**config.mk**
```make
export PLATFORM = ihp-sg13g2
export DESIGN_NAME = seq_shift_add_mult
export DESIGN_NICKNAME = d
export VERILOG_FILES = /design/src/rtl/seq_shift_add_mult.sv
export SDC_FILE = /design/constraint.sdc
export NUM_CORES = 1
export LEC_CHECK = 0
export BUFFER_PORTS_ARGS = -buffer_cell sg13g2_buf_2
export CORE_MARGIN = 20
export CORE_UTILIZATION = 50
export CTS_CLUSTER_SIZE = 4
export DETAILED_ROUTE_END_ITERATION = 7
export MAX_ROUTING_LAYER = Metal4
export PLACE_DENSITY_LB_ADDON = 0.08
export SYNTH_ARGS = -nofsm -noshare
export SYNTH_HDL_FRONTEND = slang
export SYNTH_SLANG_ARGS = --single-unit
```
**constraint.sdc**
```tcl
create_clock -name i_clk -period 1.1 [get_ports i_clk]
set_clock_uncertainty 0.05 [all_clocks]
set_input_delay 0.22 -clock i_clk [delete_from_list [all_inputs] [get_ports i_clk]]
set_output_delay 0.22 -clock i_clk [all_outputs]
set_load 0.01 [all_outputs]
```
**src/rtl/seq_shift_add_mult.sv**
```systemverilog
// seq_shift_add_mult: sequential shift-and-add unsigned multiplier, one multiplier bit per clock
module seq_shift_add_mult_ha (
    input  logic i_a,
    input  logic i_b,
    output logic o_s,
    output logic o_c
);
    assign o_s = i_a ^ i_b;
    assign o_c = i_a & i_b;
endmodule

module seq_shift_add_mult_fa (
    input  logic i_a,
    input  logic i_b,
    input  logic i_ci,
    output logic o_s,
    output logic o_c
);
    assign o_s = i_a ^ i_b ^ i_ci;
    assign o_c = (i_a & i_b) | (i_ci & (i_a ^ i_b));
endmodule

module seq_shift_add_mult #(
    parameter int WIDTH = 4
) (
    input  logic               i_clk,
    input  logic               i_rst_n,
    input  logic               i_start,
    input  logic [WIDTH-1:0]   i_a,
    input  logic [WIDTH-1:0]   i_b,
    output logic               o_busy,
    output logic               o_done,
    output logic [2*WIDTH-1:0] o_p
);
    localparam int CW = $clog2(WIDTH + 1);
    typedef enum logic [1:0] {IDLE, RUN, FIN} state_t;
    state_t           r_state, w_next;
    logic [WIDTH-1:0] r_mcand, r_acc_hi, r_acc_lo;
    logic [CW-1:0]    r_cnt;
    logic [WIDTH-1:0] w_addend, w_sum, w_hi_nxt, w_lo_nxt;
    logic [WIDTH:1]   w_c;
    logic             w_cy;

    assign w_addend = r_acc_lo[0] ? r_mcand : '0;
    assign w_cy     = w_c[WIDTH];
    assign w_hi_nxt = {w_cy, w_sum[WIDTH-1:1]};
    assign w_lo_nxt = {w_sum[0], r_acc_lo[WIDTH-1:1]};

    seq_shift_add_mult_ha u_ha (
        .i_a (r_acc_hi[0]),
        .i_b (w_addend[0]),
        .o_s (w_sum[0]),
        .o_c (w_c[1])
    );

    for (genvar i = 1; i < WIDTH; i++) begin : g_fa
        seq_shift_add_mult_fa u_fa (
            .i_a  (r_acc_hi[i]),
            .i_b  (w_addend[i]),
            .i_ci (w_c[i]),
            .o_s  (w_sum[i]),
            .o_c  (w_c[i+1])
        );
    end

    // next-state decode and state-decoded status outputs
    always_comb begin
        w_next = r_state;
        o_busy = (r_state == RUN);
        o_done = (r_state == FIN);
        unique case (r_state)
            IDLE:    w_next = i_start ? RUN : IDLE;
            RUN:     w_next = (r_cnt == CW'(WIDTH - 1)) ? FIN : RUN;
            FIN:     w_next = IDLE;
            default: w_next = IDLE;
        endcase
    end

    // state, operand latch, accumulate-and-shift datapath, product register
    always_ff @(posedge i_clk or negedge i_rst_n) begin
        if (!i_rst_n) begin
            r_state  <= IDLE;
            r_mcand  <= '0;
            r_acc_hi <= '0;
            r_acc_lo <= '0;
            r_cnt    <= '0;
            o_p      <= '0;
        end else begin
            r_state <= w_next;
            if (r_state == IDLE && i_start) begin
                r_mcand  <= i_a;
                r_acc_lo <= i_b;
                r_acc_hi <= '0;
                r_cnt    <= '0;
            end
            if (r_state == RUN) begin
                r_acc_hi <= w_hi_nxt;
                r_acc_lo <= w_lo_nxt;
                r_cnt    <= r_cnt + CW'(1);
                if (w_next == FIN) o_p <= {w_hi_nxt, w_lo_nxt};
            end
        end
    end
endmodule

```
**Yosys cells after proc, flatten, opt, wreduce, memory -nomap -nowiden**

Cells that the tools add are included.
W data, S select, Z words.

- Register bits after elaboration: 25
- Input bits: 11
- Output and inout bits: 10
- Logic and storage cells: 42

- Add/sub/neg operators: 1
- Equal/unequal tests: 4
- Muxes and demuxes: 10
- Bitwise gates (word level): 17
- Reductions and logical operators: 4

Operator list:

| operator | count |
|---|---|
| $mux W4 | 5 |
| $and A1 B1 Y1 | 7 |
| $xor A1 B1 Y1 | 7 |
| $mux W3 | 2 |
| $eq A2 B2 Y1 const B | 2 |
| $pmux W2 S2 | 1 |
| $add A3 B1 Y3 const B | 1 |
| $eq A3 B2 Y1 const B | 1 |
| $or A1 B1 Y1 | 3 |
| $eq A2 B1 Y1 const B | 1 |
| $logic_not A2 Y1 | 1 |
| $mux W2 | 1 |
| $reduce_and A2 Y1 | 1 |
| $reduce_bool A2 Y1 | 1 |
| $logic_and A1 B1 Y1 | 1 |
| $mux W1 | 1 |

**Logic depth before layout (Yosys ltp)**

Gate-level depths: netlist of run 1.

- Depth after elaboration: 9
- Depth in mapped cells: 5

**Cells and area by module**

A second synthesis of run 1 with hierarchy kept.

- Cells, all modules: 105
- Area total of the unflattened synthesis: 2171.5 sq um

Modules (own cells, without submodules):

| module | times used | cells each | area each (sq um) | seq. area each (sq um) |
|---|---|---|---|---|
| seq_shift_add_mult | 1 | 88 | 1990.1 | 1224.7 |
| seq_shift_add_mult_fa | 3 | 5 | 52.6 | 0.0 |
| seq_shift_add_mult_ha | 1 | 2 | 23.6 | 0.0 |

**Worst setup path before layout of run 1**

OpenSTA, ideal clock, no wires.

- Kind: register -> register
- Start: register r_mcand[1]
- End: register r_acc_hi[3]
- Setup time: 129 ps
- Data arrival time: 901 ps
- Data required time: 921 ps
- Setup slack: 20 ps
- Cell stages (with the launch flop): 6
- Cells stage by stage: dfrbpq_1 > a22oi_1 > o21ai_1 > a21oi_1 > or4_1 > o21ai_1

- Word-level cells in the longest chain between the ends: 9
- Elaborated cells on any way between the ends: 10

RTL lines:

| what | RTL line | source |
|---|---|---|
| start, declared | 38 | `logic [WIDTH-1:0] r_mcand, r_acc_hi, r_acc_lo;` |
| start signal, assigned | 91 | `r_mcand <= i_a;` |
| $mux W4 (*) | 44 | `assign w_addend = r_acc_lo[0] ? r_mcand : '0;` |
| $xor A1 B1 Y1 | 20 | `assign o_c = (i_a & i_b) \| (i_ci & (i_a ^ i_b));` |
| $and A1 B1 Y1 | 20 |  |
| $or A1 B1 Y1 (*) | 20 |  |
| $and A1 B1 Y1 (*) | 20 |  |
| $or A1 B1 Y1 (*) | 20 |  |
| $and A1 B1 Y1 (*) | 20 |  |
| $or A1 B1 Y1 (*) | 20 |  |
| $mux W4 (*) | 96 | `if (r_state == RUN) begin` |
| end signal, assigned | 97 | `r_acc_hi <= w_hi_nxt;` |
| end, declared | 38 |  |

Every way passes the cells marked *; elsewhere a longest branch is shown, timed or not.
A chain may end at the register's enable or synchronous reset.

**Worst setup path in the final report of run 1**

Same ends and word-level chain as after synthesis.

==> reports/results.txt, run 1 <==
RePlAce Congestion: 0.581
dominant synthesized flop cell: dfrbpq_1
max_cap viols: 0
Layout Cells excl Fill: 186
setup_tns: 0 ns
initial DRC count: 44
Fmax achieved: 0.932 GHz
Synth Area per Inst: 16.7 um^2
dpl cells: 172
Fillers: 234
Inserted Diodes: 0
worst skew pair latency: 0.21 ns
RSZ-0062 raised after global routing: yes
largest net degree at the start of global routing: 9
Die Area: 11500 um^2
Hold-fix buffers, CTS: 0
first-pass GRT wire length: 6560 um
initial antenna violation count: 0
sequential element share of the synthesized area: 54.3%
pwr dens: 1280 nW/um^2
Critical Path AT: 1.10 ns
Clock Pin Slew Worst Setup and Hold Paths: 0.07 ns
Slew @ Worst Pin: 0.241 ns
Hold Crit Class: in2reg
Tapcells: 0
worst endpoint required time: 1.13 ns
share of cells above drive strength 1: 21.5%
outcome: completed
effective utilization at floorplan: 52.6%
Buf+Inv Stages, Crit Path: 0
commonest non-fill, non-tap cell in the layout: buf_2
Placeable Area: 4290 um^2
drt pass-1 iters: 4
PortBufs: 20
total track usage: 7.38%
synth unique cells: 25
area grow syn2layout: 22.1%
Worst IR Drop VDD: 7.05 mV
CP max stage cell: or4_1
# setup viols final: 0
Cells after Synth: 135
root buffer cell: buf_2
CTS H-Tree Depth: 2
via/cell ratio: 5.95
final global-route overflow total: 0
fin crit period: 1.07 ns
FF+latch count, synth: 25
Slew Viols, Final: 0
clk sink count: 25
post-route ant nets: 0
leak pwr: 0.107 uW
slew margin rel.: 90.4%
final core utilization: 64.2%
Worst path top cell family by delay: compound AO/OA/AOI/OAI gates
Detailed Place HPWL: 3130 um
crit path kind: reg2reg
Netlist Area Pre-Place: 2260 um^2
Hold Fails Final Rpt: 0
max-fanout violation count: 0
vias: 1107
vias in the first global route: 1108
num rows: 17
fin crit share: 97.6%
CP Cell Sequence: a22oi_1, o21ai_1, a21oi_1, or4_1, o21ai_1
Die H: 107 um
hold slack: 0.119 ns
IO Pins: 21
Routed WL: 4060 um
Die W: 107 um
synthesized net count: 146
Max stage delay on crit path: 0.23 ns
most used cell, CP: o21ai_1
Max Root-Sink Buffers: 2
WL/cell: 21.8 um
Syn. warnings: 1
CTS tree: done
most frequent cells in the layout: buf_2, o21ai_1, dfrbpq_1, buf_1, inv_1
CP Launch Type: register
crit-path max FO: 4
CTS Buf Count: 5
drc violations: 0
Final #Nets: 196
CP endpoint kind: register
[cell type report]
| type | count | area [um^2] | area share, % |
|---|---|---|---|
| Clock inverter | 3 | 16.3 | 0.593 |
| Sequential cell | 25 | 1230 | 44.8 |
| Timing Repair Buffer | 47 | 445 | 16.1 |
| Multi-Input combinational cell | 92 | 933 | 33.9 |
| Inverter | 14 | 81.6 | 2.96 |
| Clock buffer | 5 | 45.4 | 1.65 |
[cell usage after synthesis, types with 4 or more instances]
library cell	instances	area [um^2]
nand3_1	4	36.3
nor2_1	12	87.1
dfrbpq_1	25	1220
inv_1	14	76.2
nand2_1	10	72.6
a22oi_1	10	108
a21oi_1	8	72.6
mux2_1	5	90.7
o21ai_1	20	181
[through the flow]
| stage | total power, uW | area (um^2) | setup slack [ns] |
|---|---|---|---|
| 3_5_place_dp | 3120 | 2580 | 0.0110 |
| 3_3_place_gp | 3080 | 2580 | 0.0601 |
| 5_1_grt | 3760 | 2750 | -0.0448 |
| 4_1_cts | 3420 | 2650 | -0.00521 |
| 2_1_floorplan | 2660 | 2260 | 0.0201 |
| 6_report | 3530 | 2750 | 0.0266 |
[per-layer routing]
| metal | routed length, um | up-vias | track usage, % | part of all wire (%) |
|---|---|---|---|---|
| Metal1 | - | 593 | - | - |
| Metal2 | 2200 | 478 | 13.7 | 54 |
| Metal3 | 1710 | 36 | 8.13 | 42 |
| Metal4 | 144 | 0 | 0.0870 | 3.6 |
| Metal5 | 0 | - | - | 0 |
[repair_timing]
| action | 4_1_cts | 5_1_grt |
|---|---|---|
| setup buffers | 0 | 6 |
| resized for setup | 6 | 10 |
| setup endpoints to repair | 3 | 16 |
| pin swaps | 1 | 7 |
[sequential cells by signal, indices dropped and copies added, names as in the netlist]
signal	count
r_acc_hi	4
r_mcand	4
r_acc_lo	4
r_state	2
o_p	8
r_cnt	3
[worst paths after layout]
| check | from | slack (ns) | cells after the start | to |
|---|---|---|---|---|
| setup / recovery | r_mcand[1]$_DFFE_PN0P_ | 0.03 | 5 | r_acc_hi[3]$_DFFE_PN0P_ |
| hold / removal | i_a[3] | 0.12 | 3 | r_mcand[3]$_DFFE_PN0P_ |
| setup reg to reg | r_mcand[1]$_DFFE_PN0P_ | 0.03 | 5 | r_acc_hi[3]$_DFFE_PN0P_ |
| hold reg to reg | r_state[1]$_DFF_PN0_ | 0.26 | 1 | r_acc_lo[0]$_DFFE_PN0P_ |
| max in group asynchronous | i_rst_n | 0.55 | 2 | r_acc_hi[0]$_DFFE_PN0P_ |
| min in group asynchronous | i_rst_n | 0.17 | 1 | r_mcand[1]$_DFFE_PN0P_ |
[power by group]
part | internal, uW | total, uW | switching [uW]
Sequential | 1790 | 1980 | 191
Clock | 99.5 | 286 | 186
Combinational | 615 | 1260 | 644
Total | 2510 | 3530 | 1020
[cells by family after synthesis]
logic type | synth area share (%)
buffers and inverters | 4.75
AO/OA/AOI/OAI | 18.4
AND/OR/NAND/NOR | 16.6
flip-flops | 54.3
XOR/XNOR | 1.93
multiplexers | 4.02
[worst register-to-register path: cells and delay by family (launching register included)]
family	cells	stage delay, ns
AOI/OAI and AO/OA	4	0.46
and+or+nand+nor	1	0.23
DFF	1	0.22
No activity file was read; power rests on OpenSTA's default activity.
==> run 2, diff against run 1 <==
--- a/config.mk
+++ b/config.mk
@@ -12,6 +12,7 @@
 export DETAILED_ROUTE_END_ITERATION = 7
 export MAX_ROUTING_LAYER = Metal4
 export PLACE_DENSITY_LB_ADDON = 0.08
+export SETUP_SLACK_MARGIN = 0.3
 export SYNTH_ARGS = -nofsm -noshare
 export SYNTH_HDL_FRONTEND = slang
 export SYNTH_SLANG_ARGS = --single-unit
==> constraint.sdc (replaced) <==
create_clock -name i_clk -period 1.35 [get_ports i_clk]
set_clock_uncertainty 0.05 [all_clocks]
set_input_delay 0.27 -clock i_clk [delete_from_list [all_inputs] [get_ports i_clk]]
set_output_delay 0.27 -clock i_clk [all_outputs]
set_load 0.01 [all_outputs]
==> run 2 against run 1 <==
  * Via count rose by 5.4%
  * Global-route usage rose by 0.50 points
  * Clock power fell by 17%
  * Utilization rose by 2.9 points
  * Register-to-register slack improved by 0.23 ns
  * Critical path type unchanged
  * Largest cell class unchanged
  * Largest power group unchanged
  * Highest routed layer unchanged
==> reports/results.txt, run 2 (same netlist as run 1, synthesis figures left out) <==
Critical Path AT: 1.13 ns (+0.03 ns)
Reg area: 1240 um^2 (+0.59%)
via/cell ratio: 6.05 (+1.6%)
max reg flops: 8 (unchanged)
slew margin rel.: 90.4% (about the same)
root buffer cell: buf_2
Hold Crit Class: in2reg
Placeable Area: 4290 um^2 (unchanged)
Routed WL: 4370 um (+7.8%)
RSZ-0062 raised after global routing: yes
WL/cell: 22.7 um (+3.9%)
CP Launch Type: register
Layout Cells excl Fill: 193 (+3.8%)
area grow syn2layout: 27.7%
Fmax achieved: 0.915 GHz (-1.7%)
leak pwr: 0.105 uW (-2.4%)
Die W: 107 um (unchanged)
largest net degree at the start of global routing: 9 (unchanged)
Slew Viols, Final: 0 (unchanged)
DR WL Metal3: 1860 um (+8.7%)
vias in the first global route: 1106 (-0.18%)
Worst IR Drop VDD: 7.01 mV (-0.63%)
Hold Fails Final Rpt: 0 (unchanged)
IO Pins: 21 (unchanged)
num rows: 17 (unchanged)
CP endpoint kind: register
CTS H-Tree Depth: 2 (unchanged)
DP Worst Slack: 0.190 ns (+0.179 ns)
clk sink count: 25 (unchanged)
pwr dens: 1060 nW/um^2 (-17%)
first-pass GRT wire length: 6910 um (+5.4%)
reg2reg start: r_acc_hi[1]$_DFFE_PN0P_
crit-path max FO: 4 (unchanged)
effective utilization at floorplan: 52.6% (unchanged)
fin worst setup slack: 0.258 ns (+0.231 ns)
max_cap viols: 0 (unchanged)
Worst Reg-to-Reg Cells: 5 (unchanged)
crit path kind: reg2reg
Hold Path Depth: 3 (unchanged)
drt pass-1 iters: 4 (unchanged)
r2r setup slk: 0.26 ns (+0.23 ns)
outcome: completed
Inserted Diodes: 0 (unchanged)
CTS tree: done
dpl cells: 164 (-4.7%)
Multi-input gate area: 943 um^2 (+1.2%)
DR WL Metal4: 87 um (-40%)
worst reg2reg endpoint: r_acc_hi[3]$_DFFE_PN0P_
share of cells above drive strength 1: 25.9% (+4.4 points)
Die H: 107 um (unchanged)
post-route ant nets: 0 (unchanged)
fin crit share: 80.9% (-17 points)
hold path start: i_a[2]
drc violations: 0 (unchanged)
initial DRC count: 88 (+100%)
fin crit period: 1.09 ns (+0.0190 ns)
Clock Pin Slew Worst Setup and Hold Paths: 0.07 ns (about the same)
PortBufs: 20 (unchanged)
Final #Nets: 203 (+3.6%)
Max Root-Sink Buffers: 2 (unchanged)
worst skew pair latency: 0.21 ns (about the same)
commonest non-fill, non-tap cell in the layout: buf_2
Metal2 WL: 2420 um (+10%)
Tapcells: 0 (unchanged)
max-fanout violation count: 0 (unchanged)
initial antenna violation count: 0 (unchanged)
Die Area: 11500 um^2 (unchanged)
RePlAce Congestion: 0.580 (-0.14%)
final global-route overflow total: 0 (unchanged)
CTS Buf Count: 5 (unchanged)
worst endpoint required time: 1.39 ns (+0.26 ns)
Slew @ Worst Pin: 0.240 ns (-0.00133 ns)
setup_tns: 0 ns (unchanged)
Power Total: 3050 uW (-14%)
Fillers: 212 (-9.4%)
Top reg by flops: o_p
# setup viols final: 0 (unchanged)
Detailed Place HPWL: 3100 um (-0.91%)
total track usage: 7.87% (+0.50 points)
vias: 1167 (+5.4%)
Hold Path Sink: r_mcand[2]$_DFFE_PN0P_
most frequent cells in the layout: buf_2, buf_1, o21ai_1
run 2: cell count changes in the layout (fill, tap and decap cells not counted), sizes merged:
| cell | delta |
|---|---|
| buf | +7 |
run 2: area by class of cell:
cell class,count,share of cell area [%]
multi-input cells,92,32.8
inverters,14,3.28
clock buffers,5,1.58
repair buffers,54,18.7
clock inverters,3,0.567
flip-flops and latches,25,43.1
run 2: power by group:
part | switching, uW | internal, uW
Combinational | 615 | 595
Sequential | 135 | 1470
Clock | 155 | 81.1
Total | 905 | 2150
run 2: per-layer routing:
layer,track usage [%],share of wire [%],vias up
Metal2,15.0,55,534
Metal4,0,2.0,0
Metal1,-,-,610
Metal5,-,0,-
Metal3,8.43,43,23
run 2: worst max-delay path: stages, from the launching register on:
cell	delay [ns]
dfrbpq_2	0.21
a22oi_1	0.09
o21ai_1	0.20
a21oi_1	0.11
or4_1	0.22
o21ai_1	0.08
run 2: stage by stage:
| step | utilization [%] | instance area, um^2 | hold WS, ns |
|---|---|---|---|
| floorplan | - | 2260 | 0.235 |
| global placement | 58.6 | 2510 | 0.242 |
| detailed placement | 58.6 | 2510 | 0.237 |
| CTS | 64.2 | 2750 | 0.161 |
| global route | 67.2 | 2880 | 0.150 |
| finish | 67.2 | 2880 | 0.168 |
run 2: worst max path at each step:
stage	from	to	slack [ns]	depth (start not counted)
2_1_floorplan	r_acc_hi[0]$_DFFE_PN0P_	r_acc_hi[3]$_DFFE_PN0P_	0.29	5
3_3_place_gp	r_mcand[1]$_DFFE_PN0P_	r_acc_hi[3]$_DFFE_PN0P_	0.23	5
3_5_place_dp	r_mcand[0]$_DFFE_PN0P_	r_acc_hi[3]$_DFFE_PN0P_	0.19	5
4_1_cts	r_state[1]$_DFF_PN0_	o_busy	0.26	4
5_1_grt	r_mcand[0]$_DFFE_PN0P_	r_acc_hi[3]$_DFFE_PN0P_	0.19	5
6_report	r_acc_hi[1]$_DFFE_PN0P_	r_acc_hi[3]$_DFFE_PN0P_	0.26	5
run 2: timing repair:
action,CTS,global route
resized for setup,17,11
pin swaps,7,10
hold buffers,0,0
endpoints found under the setup margin,15,18
setup buffers,12,9
==> run 3, diff against run 2 <==
==> constraint.sdc (replaced) <==
create_clock -name i_clk -period 1 [get_ports i_clk]
set_clock_uncertainty 0.05 [all_clocks]
set_input_delay 0.2 -clock i_clk [delete_from_list [all_inputs] [get_ports i_clk]]
set_output_delay 0.2 -clock i_clk [all_outputs]
set_load 0.01 [all_outputs]
==> run 3 against run 2 <==
  * The run now ends with negative setup slack unresolved
  * Sequential share of layout area shrank 6.0 points
  * Register-to-register slack lost 0.35 ns
  * Utilization up 11 points
  * Largest power group unchanged
  * Critical path depth unchanged
  * Count of clock-buffer cells in the layout unchanged
  * Highest routed layer unchanged
  * Worst setup slack lost 0.35 ns
  * Total power grew 51%
  * Hold slack worse by 0.063 ns
==> reports/results.txt, run 3 (same netlist as run 1, synthesis figures left out) <==
gr busiest metal: Metal2
CP Cell Sequence: a22oi_1, o21ai_1, a21oi_1, or4_1, o21ai_1
violated checks: negative setup slack
outcome: finished with violations
total track usage: 8.75% (+0.87 points)
Hold Fails Final Rpt: 0 (unchanged)
num rows: 17 (unchanged)
Reg area: 1240 um^2 (+0.15%)
Tapcells: 0 (unchanged)
Hold Crit Class: in2reg
post-route ant nets: 0 (unchanged)
Die Area: 11500 um^2 (unchanged)
Critical Path AT: 1.13 ns (about the same)
CP endpoint kind: register
Slew Viols, Final: 0 (unchanged)
max reg flops: 8 (unchanged)
Die H: 107 um (unchanged)
max_cap viols: 0 (unchanged)
vias: 1306 (+12%)
worst endpoint required time: 1.03 ns (-0.36 ns)
CTS Buf Count: 5 (unchanged)
final global-route overflow total: 0 (unchanged)
share of cells above drive strength 1: 35.0% (+9.1 points)
RSZ-0062 raised after global routing: yes
Hold Path Sink: r_mcand[2]$_DFFE_PN0P_
CP max stage cell: or4_1
vias in the first global route: 1215 (+9.9%)
fin worst setup slack: -0.0957 ns (-0.353 ns)
Fmax achieved: 0.913 GHz (-0.29%)
hold path start: i_a[2]
IO Pins: 21 (unchanged)
reg2reg start: r_mcand[1]$_DFFE_PN0P_
Die W: 107 um (unchanged)
clock share of power: 6.9% (-0.8 points)
Max stage delay on crit path: 0.23 ns (about the same)
worst skew pair latency: 0.21 ns (about the same)
pwr dens: 1380 nW/um^2 (+30%)
Max Root-Sink Buffers: 2 (unchanged)
drc violations: 0 (unchanged)
sw frac: 29.0% (-0.68 points)
hold slack: 0.104 ns (-0.0631 ns)
initial antenna violation count: 0 (unchanged)
fin crit period: 1.10 ns (+0.00317 ns)
Metal4 GRT Util: 0.174% (+0.17 points)
final core utilization: 78.0% (+11 points)
largest net degree at the start of global routing: 9 (unchanged)
P_sw: 1340 uW (+48%)
crit-path max FO: 4 (unchanged)
fin crit share: 110% (+29 points)
crit path kind: reg2reg
# setup viols final: 7 (+7)
WL/cell: 22.4 um (-1.3%)
slew margin rel.: 91.7% (+1.2 points)
area grow syn2layout: 48.4%
PortBufs: 20 (unchanged)
drt pass-1 iters: 4 (unchanged)
via/cell ratio: 5.94 (-1.8%)
Slew @ Worst Pin: 0.208 ns (-0.0312 ns)
Fillers: 165 (-22%)
CP Launch Type: register
Multi-input gate area: 978 um^2 (+3.7%)
max-fanout violation count: 0 (unchanged)
Worst Reg-to-Reg Cells: 5 (unchanged)
Flop pwr share: 47.6% (-5.0 points)
CTS H-Tree Depth: 2 (unchanged)
r2r setup slk: -0.1 ns (-0.35 ns)
Worst IR Drop VDD: 8.82 mV (+26%)
Final #Nets: 230 (+13%)
Inserted Diodes: 0 (unchanged)
logic gate share of total power: 45.5% (+5.8 points)
first-pass GRT wire length: 7680 um (+11%)
worst reg2reg endpoint: r_acc_hi[3]$_DFFE_PN0P_
RePlAce Congestion: 0.581 (+0.16%)
Top reg by flops: o_p
Routed WL: 4920 um (+13%)
Hold Path Depth: 3 (unchanged)
initial DRC count: 78 (-11%)
Placeable Area: 4290 um^2 (unchanged)
Metal3 usage: 8.30% (-0.13 points)
leak pwr: 0.0913 uW (-13%)
root buffer cell: buf_2
CTS tree: done
Metal2 Track Usage GR: 17.9% (+2.9 points)
most frequent cells in the layout: buf_2, buf_1, o21ai_1
most used cell, CP: o21ai_1
DP Worst Slack: -0.0586 ns (-0.249 ns)
Clock Pin Slew Worst Setup and Hold Paths: 0.07 ns (about the same)
Internal: 3280 uW (+53%)
effective utilization at floorplan: 52.6% (unchanged)
Detailed Place HPWL: 3410 um (+9.8%)
clk sink count: 25 (unchanged)
## run 3: cell count changes in the layout (fill, tap and decap cells not counted), sizes merged
cell	previous run	this run
buf	59	86
## run 3: repair_timing
item                                    CTS  global route
endpoints found under the setup margin   35            35
setup buffers                            21            10
pin swaps                                21            13
hold buffers                              0             0
endpoints found under the hold margin     0             0
gates resized for setup                  46            14
## run 3: worst max path at each step
stage                            startpoint                      end  cells past startpoint
global route         r_mcand[1]$_DFFE_PN0P_  r_acc_hi[3]$_DFFE_PN0P_                      5
floorplan           r_acc_hi[0]$_DFFE_PN0P_  r_acc_hi[3]$_DFFE_PN0P_                      5
CTS                  r_mcand[1]$_DFFE_PN0P_  r_acc_hi[1]$_DFFE_PN0P_                      6
global placement     r_mcand[1]$_DFFE_PN0P_  r_acc_hi[3]$_DFFE_PN0P_                      5
detailed placement   r_mcand[1]$_DFFE_PN0P_  r_acc_hi[3]$_DFFE_PN0P_                      5
finish               r_mcand[1]$_DFFE_PN0P_  r_acc_hi[3]$_DFFE_PN0P_                      5
## run 3: layout make-up
class | count | share of cell area, %
Sequential cell | 25 | 37.1
Multi-Input combinational cell | 92 | 29.2
Timing Repair Buffer | 81 | 29.0
Inverter | 14 | 2.82
Clock buffer | 5 | 1.36
Clock inverter | 3 | 0.488
## run 3: worst max-delay path: cells and delay by family, from the launching register on
kind	cells	cell delay, ns
and+or+nand+nor	1	0.23
AOI/OAI and AO/OA	4	0.48
DFF	1	0.21
## run 3: routing by layer
layer	routed length [um]	vias to the layer above	share of wire [%]
Metal4	256	0	5.2
Metal1	-	671	-
Metal2	2790	576	57
Metal5	0	-	0
Metal3	1880	59	38
## run 3: power groups by stage
stage | clock network [uW] | registers, uW | logic, uW
finish | 320 | 2200 | 2100
global route | 368 | 2230 | 2290
CTS | 328 | 2180 | 1830
detailed placement | 0 | 2200 | 1310
global placement | 0 | 2180 | 1280
floorplan | 0 | 2200 | 751
## run 3: metrics by stage
stage                     TNS [ns]  instance area, um^2  instances  power (uW)
after floorplan             -0.155                 2270        135        2950
after global placement     -0.0237                 2660        181        3450
after detailed placement    -0.235                 2660        181        3510
after CTS                   -0.351                 3140        210        4340
after global routing         -1.04                 3350        220        4890
final                       -0.368                 3350        220        4620
